File: src/rtl/pokey_pkg.sv
// pokey_pkg: shared constants and FSM state encoding for the POKEY serial output block.
//   DATA_BITS / START_BITS / STOP_BITS : frame geometry (8N1)
//   IDX_W / IDX_LAST                   : data-bit index width and last index
//   ser_state_e                        : IDLE, START, DATA, STOP
package pokey_pkg;

   localparam int unsigned DATA_BITS  = 8;
   localparam int unsigned START_BITS = 1;
   localparam int unsigned STOP_BITS  = 1;
   localparam int unsigned FRAME_BITS = START_BITS + DATA_BITS + STOP_BITS;
   localparam int unsigned IDX_W      = 3;

   localparam logic [IDX_W-1:0] IDX_LAST = IDX_W'(DATA_BITS - 1);

   typedef enum logic [1:0] {
      ST_IDLE  = 2'd0,
      ST_START = 2'd1,
      ST_DATA  = 2'd2,
      ST_STOP  = 2'd3
   } ser_state_e;

endpackage

File: src/rtl/pokey_serout_if.sv
// pokey_serout_if: CPU-side register interface of the serial output block.
//   wr   : SEROUT write strobe (one enabled cycle)
//   D    : write data
//   odn  : output-data-needed pulse (IRQ source)
//   oc   : output complete level
//   busy : transmitter not idle
interface pokey_serout_if;
   import pokey_pkg::*;

   logic                 wr;
   logic [DATA_BITS-1:0] D;
   logic                 odn;
   logic                 oc;
   logic                 busy;

   modport master (output wr, D, input odn, oc, busy);
   modport slave  (input wr, D, output odn, oc, busy);

endinterface

File: src/rtl/pokey_serout.sv
// pokey_serout: POKEY SEROUT holding register + 8N1 shifter, LSB first.
// All state updates on the falling edge of clk, qualified by enn; rst is
// synchronous, active-high and overrides enn.
//   clk, rst, enn : clock, reset, clock enable
//   bus (slave)   : wr/D in, odn/oc/busy out (all registered)
//   bit_tick      : bit-period pulse from the baud channel
//   brk           : force sout low without disturbing the frame
//   two_tone, tone1, tone2 : two-tone FSK controls
//   sout          : serial output, idle high (registered)
// Optional build macro: POKEY_TWO_TONE_EN adds the tone flop; without it the
// two-tone inputs are accepted but have no effect.
module pokey_serout
   import pokey_pkg::*;
(
   input  logic          clk,
   input  logic          rst,
   input  logic          enn,
   pokey_serout_if.slave bus,
   input  logic          bit_tick,
   input  logic          brk,
   input  logic          two_tone,
   input  logic          tone1,
   input  logic          tone2,
   output logic          sout
);

   ser_state_e           state_q, state_d;
   logic [IDX_W-1:0]     idx_q, idx_d;
   logic [DATA_BITS-1:0] shift_q, shift_d;
   logic [DATA_BITS-1:0] hold_q, hold_d;
   logic                 hold_full_q, hold_full_d;
   logic                 sout_q, sout_d;
   logic                 odn_q, odn_d;
   logic                 oc_q, oc_d;
   logic                 busy_q, busy_d;
   logic                 xfer;
   logic                 level_d;

`ifdef POKEY_TWO_TONE_EN
   logic                 tone_q, tone_d;
`else
   logic                 unused_tone;
   assign unused_tone = ^{two_tone, tone1, tone2};
`endif

   // Next-state, holding register and output levels for the next enabled edge
   always_comb begin
      state_d     = state_q;
      idx_d       = idx_q;
      shift_d     = shift_q;
      hold_d      = hold_q;
      hold_full_d = hold_full_q;
      sout_d      = sout_q;
      odn_d       = odn_q;
      oc_d        = oc_q;
      busy_d      = busy_q;
      xfer        = 1'b0;
      level_d     = 1'b1;
`ifdef POKEY_TWO_TONE_EN
      tone_d      = tone_q;
`endif

      if (enn) begin
         // Load the shifter from IDLE, or straight from a finishing stop bit
         xfer = hold_full_q &&
                ((state_q == ST_IDLE) || ((state_q == ST_STOP) && bit_tick));

         if (bit_tick) begin
            case (state_q)
               ST_START: begin
                  state_d = ST_DATA;
                  idx_d   = '0;
               end
               ST_DATA: begin
                  if (idx_q == IDX_LAST) state_d = ST_STOP;
                  else                   idx_d   = idx_q + IDX_W'(1);
               end
               ST_STOP: state_d = ST_IDLE;
               default: ;
            endcase
         end

         if (xfer) begin
            state_d = ST_START;
            shift_d = hold_q;
            idx_d   = '0;
         end

         // A coincident write refills the holding register after the shifter took the old byte
         if (bus.wr) begin
            hold_d      = bus.D;
            hold_full_d = 1'b1;
         end else if (xfer) begin
            hold_full_d = 1'b0;
         end

         odn_d = xfer;

         case (state_d)
            ST_START: level_d = 1'b0;
            ST_DATA:  level_d = shift_d[idx_d];
            default:  level_d = 1'b1;
         endcase

`ifdef POKEY_TWO_TONE_EN
         // Mark bits toggle on tone1, space bits on tone2
         tone_d = tone_q ^ (level_d ? tone1 : tone2);
         sout_d = brk ? 1'b0 : (two_tone ? tone_d : level_d);
`else
         sout_d = ~brk & level_d;
`endif

         oc_d   = (state_d == ST_IDLE) && !hold_full_d;
         busy_d = (state_d != ST_IDLE);
      end
   end

   // State and output registers
   always_ff @(negedge clk) begin
      if (rst) begin
         state_q     <= ST_IDLE;
         idx_q       <= '0;
         shift_q     <= '0;
         hold_q      <= '0;
         hold_full_q <= 1'b0;
         sout_q      <= 1'b1;
         odn_q       <= 1'b0;
         oc_q        <= 1'b1;
         busy_q      <= 1'b0;
`ifdef POKEY_TWO_TONE_EN
         tone_q      <= 1'b0;
`endif
      end else begin
         state_q     <= state_d;
         idx_q       <= idx_d;
         shift_q     <= shift_d;
         hold_q      <= hold_d;
         hold_full_q <= hold_full_d;
         sout_q      <= sout_d;
         odn_q       <= odn_d;
         oc_q        <= oc_d;
         busy_q      <= busy_d;
`ifdef POKEY_TWO_TONE_EN
         tone_q      <= tone_d;
`endif
      end
   end

   assign sout     = sout_q;
   assign bus.odn  = odn_q;
   assign bus.oc   = oc_q;
   assign bus.busy = busy_q;

endmodule

File: src/flat_wrapper.sv
// flat-port wrapper written by rule: the top's interface ports become plain ports
module pokey_serout_flat import pokey_pkg::*;
  (clk, rst, enn, bit_tick, brk, two_tone, tone1, tone2, sout, bus_wr, bus_D, bus_odn, bus_oc, bus_busy);
  pokey_serout_if bus_i ();
  input  logic clk;
  input  logic rst;
  input  logic enn;
  input  logic bit_tick;
  input  logic brk;
  input  logic two_tone;
  input  logic tone1;
  input  logic tone2;
  output logic sout;
  input wire logic [$bits(bus_i.wr)-1:0] bus_wr;
  input wire logic [$bits(bus_i.D)-1:0] bus_D;
  output wire logic [$bits(bus_i.odn)-1:0] bus_odn;
  output wire logic [$bits(bus_i.oc)-1:0] bus_oc;
  output wire logic [$bits(bus_i.busy)-1:0] bus_busy;
  assign bus_i.wr = bus_wr;
  assign bus_i.D = bus_D;
  assign bus_odn = bus_i.odn;
  assign bus_oc = bus_i.oc;
  assign bus_busy = bus_i.busy;
  pokey_serout u_core (.clk(clk), .rst(rst), .enn(enn), .bus(bus_i), .bit_tick(bit_tick), .brk(brk), .two_tone(two_tone), .tone1(tone1), .tone2(tone2), .sout(sout));
endmodule
File: config.mk
export PLATFORM = ihp-sg13g2
export DESIGN_NAME = pokey_serout_flat
export DESIGN_NICKNAME = d
export VERILOG_FILES = /design/src/rtl/pokey_pkg.sv /design/src/rtl/pokey_serout_if.sv /design/src/rtl/pokey_serout.sv /design/src/flat_wrapper.sv
export SDC_FILE = /design/constraint.sdc
export NUM_CORES = 1
export LEC_CHECK = 0
export BUFFER_PORTS_ARGS = -buffer_cell sg13g2_buf_2
export CAP_MARGIN = 25
export CORE_MARGIN = 20
export CORE_UTILIZATION = 52
export CTS_CLUSTER_DIAMETER = 150
export DETAILED_ROUTE_END_ITERATION = 10
export PLACE_DENSITY = 0.77
export SLEW_MARGIN = 30
export SYNTH_ARGS = -nofsm -noshare
export SYNTH_HDL_FRONTEND = slang
export SYNTH_SLANG_ARGS = --single-unit
File: constraint.sdc
create_clock -name clk -period 1.25 [get_ports clk]
set_clock_uncertainty 0.15 [all_clocks]
set_input_delay 0.1875 -clock clk [delete_from_list [all_inputs] [get_ports clk]]
set_output_delay 0.1875 -clock clk [all_outputs]
set_load 0.01 [all_outputs]
==> flow_metrics.py, run 1 <==
metrics = {
    "yosys": {
        "synth_top_area_frac": 0.456,
        "syn_area_um2": 2790,
        "synth_seq_cells": 26,
        "synth_warnings": 1,
        "yosysSeqAreaShare": 0.456,
        "synth-xor-area-share": 0.0156,
        "synthSimpleGateAreaFrac": 0.250,
        "synth_top_area_cell": "dfrbpq_1",
        "synth_comb_area_leader": "simple AND/OR/NAND/NOR gates",
        "syn_avg_cell_area_um2": 15.0,
        "synthDistinctLibCells": 31,
        "synth_ff_type": "dfrbpq_1",
        "synth_compound_area_frac": 0.190,
        "synth_mux_area_frac": 0.0266,
        "netlist_top_cells_area": "dfrbpq_1 (46%), nand2_1 (10%), a21oi_1 (8.8%)",
        "syn_inst": 186,
    },
    "detailed_routing": {
        "firstDrtPassIters": 4,
        "ant_nets": 0,
        "wire_per_inst_um": 23.1,
        "routed-via-count": 1825,
        "wirelength_mm": 7.26,
        "vias_per_cell": 5.81,
        "drtIter0Drc": 143,
        "drcViolationCount": 0,
    },
    "worst_setup_path": {
        "startpoint_type": "input pin",
        "crit_type": "in -> reg",
        "cp.required_ns": 0.56,
        "path_max_fanout": 6,
        "crit-reg2reg-launch": "u_core.state_q[0]$_SDFFE_NP0P_",
        "crit_path_start": "bit_tick",
        "r2r_slack_ns": -0.28,
        "crit_arrival_ns": 1.17,
        "crit_path_end_kind": "flop",
    },
    "floorplanning": {
        "die_w_um": 113,
        "floorplan.initialDensity": 0.563,
        "design.die.area_um2": 12800,
        "nWellTaps": 0,
        "rows": 18,
        "fp.dieH_um": 113,
        "core_area_um2": 4960,
        "io_pins": 21,
    },
    "sta": {
        "rsz0062_at_grt": "yes",
        "drv_fanout": 0,
        "final-hold-violation-count": 0,
        "tightest_slew_ns": 0.202,
        "final.setup.tns_ns": -8.43,
        "slew_headroom": 0.920,
        "slew_violations": 0,
        "worst_slack_ns": -0.609,
        "setup_violations": 27,
    },
    "global_routing": {
        "grt_overflow": 0,
        "antenna_found_initial": 0,
        "grt_max_degree": 9,
        "first_global_vias": 1707,
        "grt_pass1_wl_mm": 10.6,
        "grt_use_total": 0.0763,
    },
    "finish": {
        "drive_above_1_share": 0.312,
        "postLayoutCellArea_um2": 4150,
        "diodes": 0,
        "nNetsFinal": 331,
        "area_growth_pct": 48.4,
        "final_common_cell": "buf_1",
        "final_cell_mix": "buf_1 (46), inv_1 (34), tiehi (26)",
    },
    "clock_network": {
        "clkLatencyLatePin_ns": 0.23,
        "cts_root_buf": "buf_4",
        "htree_num_levels": 2,
        "cts_buffer_depth": 2,
        "numClockSinks": 26,
        "cts_made_buffers": 5,
        "tritoncts": "built",
        "clk_pin_slew_worst_paths_ns": 0.04,
        "cts_hold_buf": 0,
    },
    "status": {
        "violations": "setup timing",
        "outcome": "complete, but fails checks",
    },
    "power": {
        "fin_total_pwr_mw": 1.95,
        "p_leak_nw": 85.3,
        "peakVddDrop_uv": 8220,
        "p_per_area_nw_per_um2": 470,
    },
    "placement": {
        "place_area_um2": 3530,
        "port_buffers": 17,
        "gp_congestion": 0.483,
        "hpwlAfterDp_mm": 4.73,
    },
    "flow_run": {
        "max_cap_violations": 0,
    },
    "min_path": {
        "worstHoldPathType": "reg -> reg",
        "min_from": "u_core.hold_q[1]$_SDFFE_NP0P_",
    },
}
## final timing paths
path	to	cells after the start
worst min-delay path	u_core.shift_q[1]$_SDFFE_NP0P_	2
worst min register to register	u_core.shift_q[1]$_SDFFE_NP0P_	2
worst max register to register	u_core.sout$_SDFFE_NP1P_	7
worst max-delay path	u_core.sout$_SDFFE_NP1P_	8
## stage by stage
step                       util  instances  worst slack [ns]  hold slack, ns
after global placement    0.711        265            -0.708           0.129
after global routing      0.835        314            -0.667           0.154
final                     0.835        314            -0.609           0.137
after detailed placement  0.711        265            -0.819           0.139
after CTS                 0.812        307            -0.590           0.136
after floorplan               -        211            -0.552           0.126
## power by group
part	internal [mW]	switching (mW)
Clock	0.219	0.349
Combinational	0.104	0.107
Sequential	1.15	0.0152
Total	1.48	0.471
## cells in the mapped netlist, types with 5 or more instances
cell and n:
nor2b_1 6, o21ai_1 8, dfrbpq_1 26, inv_1 7, and2_1 8, a221oi_1 7
buf_1 7, nor2_1 15, a21oi_1 27, nand2_1 39, a22oi_1 5
## final cells by class
class,count,area [um2]
Multi-Input combinational cell,141,1550
Timing Repair Buffer,81,867
Inverter,7,39.9
Sequential cell,26,1280
Clock inverter,28,152
Clock buffer,5,72.6
Tie cell,26,189
Fill cell,181,818
## worst max-delay path, cell delays in order
cell and delay [ns]:
buf_16 0.06, nand2_2 0.06, a21oi_2 0.08, or4_1 0.27, a221oi_1 0.21, a22oi_1 0.13
o21ai_1 0.08, a22oi_1 0.09
## per-layer routing
metal,wire length [um],share of wire,global-route usage
Metal5,0,0,0
Metal4,854,0.12,0.00688
Metal3,2610,0.36,0.0970
Metal2,3800,0.52,0.219
## state kept, by name (all words and copies together) (netlist names)
register and count:
u_core.shift_q 8, u_core.bus.busy 1, u_core.sout 1, u_core.idx_q 3
u_core.hold_q 8, u_core.state_q 2, u_core.bus.oc 1, u_core.hold_full_q 1
u_core.bus.odn 1
## cell families after synthesis
logic type | count (synthesis)
and+or+nand+nor | 83
AOI/OAI and AO/OA | 51
DFF | 26
buffers and inverters | 18
muxes | 4
xor gates and xnor gates | 3
other | 1
## what timing repair did
action                                  4_1_cts  5_1_grt
endpoints found under the setup margin       30       28
resized for setup                            29       15
pin swaps                                    16       13
setup buffers                                11       10
No activity file was read; power rests on OpenSTA's default activity.
==> inputs of run 2 (changes only) <==
--- a/config.mk
+++ b/config.mk
@@ -12,6 +12,7 @@
 export CTS_CLUSTER_DIAMETER = 150
 export DETAILED_ROUTE_END_ITERATION = 10
 export PLACE_DENSITY = 0.77
+export REMOVE_ABC_BUFFERS = 1
 export SLEW_MARGIN = 30
 export SYNTH_ARGS = -nofsm -noshare
 export SYNTH_HDL_FRONTEND = slang
==> flow_metrics.py, run 2 (synthesis results as in run 1) <==
metrics = {
    "clock_network": {
        "clkLatencyLatePin_ns": 0.23,
        "clk_pin_slew_worst_paths_ns": 0.03,
        "tritoncts": "built",
        "htree_num_levels": 2,
        "cts_root_buf": "buf_4",
        "cts_buffer_depth": 2,
        "cts_hold_buf": 0,
        "cts_made_buffers": 5,
        "numClockSinks": 26,
    },
    "finish": {
        "final_common_cell": "buf_1",
        "nNetsFinal": 340,
        "area_growth_pct": 51.6,
        "drive_above_1_share": 0.341,
        "final_cell_mix": "buf_1 (52), inv_1 (34), nand2_2 (28)",
        "largestRegisters": "u_core.hold_q x8, u_core.shift_q x8, u_core.idx_q x3",
        "final_util": 0.853,
        "diodes": 0,
    },
    "worst_setup_path": {
        "cp.required_ns": 0.55,
        "crit_arrival_ns": 1.14,
        "worst-r2r-cell-count": 9,
        "path_max_fanout": 6,
        "r2r_slack_ns": -0.30,
        "r2r-end": "u_core.sout$_SDFFE_NP1P_",
        "crit_path_end_kind": "flop",
        "crit_type": "in -> reg",
        "startpoint_type": "input pin",
        "crit-reg2reg-launch": "u_core.state_q[1]$_SDFFE_NP0P_",
    },
    "floorplanning": {
        "nWellTaps": 0,
        "io_pins": 21,
        "core_area_um2": 4960,
        "die_w_um": 113,
        "design.die.area_um2": 12800,
        "rows": 18,
        "floorplan.initialDensity": 0.563,
        "fp.dieH_um": 113,
    },
    "flow_run": {
        "max_cap_violations": 0,
    },
    "placement": {
        "gp_congestion": 0.484,
        "place_ws_ns": -0.795,
        "port_buffers": 17,
        "hpwlAfterDp_mm": 4.35,
    },
    "detailed_routing": {
        "routed-via-count": 1877,
        "firstDrtPassIters": 4,
        "wirelength_mm": 7.58,
        "ant_nets": 0,
        "vias_per_cell": 5.81,
        "drcViolationCount": 0,
        "wire_per_inst_um": 23.5,
        "drtIter0Drc": 197,
    },
    "sta": {
        "final-hold-violation-count": 0,
        "slew_violations": 0,
        "drv_fanout": 0,
        "hold_slack_ns": 0.156,
        "worst_slack_ns": -0.588,
        "setup_violations": 29,
        "rsz0062_at_grt": "yes",
        "tightest_slew_ns": 0.220,
        "slew_headroom": 0.912,
    },
    "power": {
        "p_per_area_nw_per_um2": 464,
        "fin_total_pwr_mw": 1.97,
        "p_leak_nw": 80.5,
        "peakVddDrop_uv": 5770,
    },
    "global_routing": {
        "grt_max_degree": 9,
        "grt_pass1_wl_mm": 11.6,
        "antenna_found_initial": 0,
        "grt_use_total": 0.0846,
        "grt_overflow": 0,
        "first_global_vias": 1805,
    },
    "min_path": {
        "hold-path-endpoint": "u_core.hold_q[5]$_SDFFE_NP0P_",
        "min_from": "u_core.hold_q[5]$_SDFFE_NP0P_",
        "hold_depth": 2,
        "worstHoldPathType": "reg -> reg",
    },
    "status": {
        "violations": "setup timing",
        "outcome": "complete, but fails checks",
    },
}
==> run 2: changes by cell type in the layout (fill, tap and decap cells not counted), sizes merged <==
cell  before  now
buf       86   95
==> run 2: cell type report <==
| type | instances | area [um2] |
|---|---|---|
| inverters | 7 | 39.9 |
| clock buffers | 5 | 72.6 |
| fillers | 173 | 728 |
| multi-input cells | 141 | 1580 |
| flip-flops and latches | 26 | 1270 |
| clock inverters | 28 | 152 |
| tie cells | 26 | 189 |
| repair buffers | 90 | 927 |
==> run 2: how the worst max path moves through the flow <==
stage / slack [ns] / end / cells past startpoint / startpoint
floorplan: -0.57 / u_core.sout$_SDFFE_NP1P_ / 7 / bit_tick
global placement: -0.74 / u_core.sout$_SDFFE_NP1P_ / 8 / bit_tick
detailed placement: -0.80 / u_core.sout$_SDFFE_NP1P_ / 9 / bit_tick
CTS: -0.53 / u_core.sout$_SDFFE_NP1P_ / 8 / bit_tick
global route: -0.62 / u_core.sout$_SDFFE_NP1P_ / 9 / bit_tick
finish: -0.59 / u_core.sout$_SDFFE_NP1P_ / 9 / bit_tick
==> run 2: repair_timing <==
item,4_1_cts,5_1_grt
pin swaps,44,13
gates resized for setup,62,15
setup endpoints to repair,30,30
setup buffers,17,6
==> run 2: worst max-delay path: stages <==
cell	delay (ns)
buf_16	0.05
nor2b_2	0.11
buf_1	0.08
nand4_1	0.16
buf_1	0.12
and2_1	0.07
a221oi_1	0.15
o21ai_1	0.11
a22oi_1	0.10
==> run 2: per-stage QoR <==
step | cells | cell area [um2] | TNS, ns
2_1_floorplan | 201 | 2850 | -7.79
3_3_place_gp | 271 | 3440 | -13.84
3_5_place_dp | 271 | 3440 | -14.64
4_1_cts | 318 | 4140 | -6.78
5_1_grt | 323 | 4240 | -8.20
6_report | 323 | 4240 | -7.62
==> run 2: report_power, final <==
part,internal [mW],switching (mW),total (mW)
combinational,0.109,0.114,0.223
clock,0.219,0.357,0.576
sequential,1.15,0.0153,1.17
==> run 2: layer usage <==
metal,track usage,share of wire,wire [um],vias up
Metal1,-,-,-,900
Metal2,0.244,0.53,4050,857
Metal3,0.105,0.36,2760,120
Metal4,0.00955,0.10,770,0
Metal5,0,0,0,-
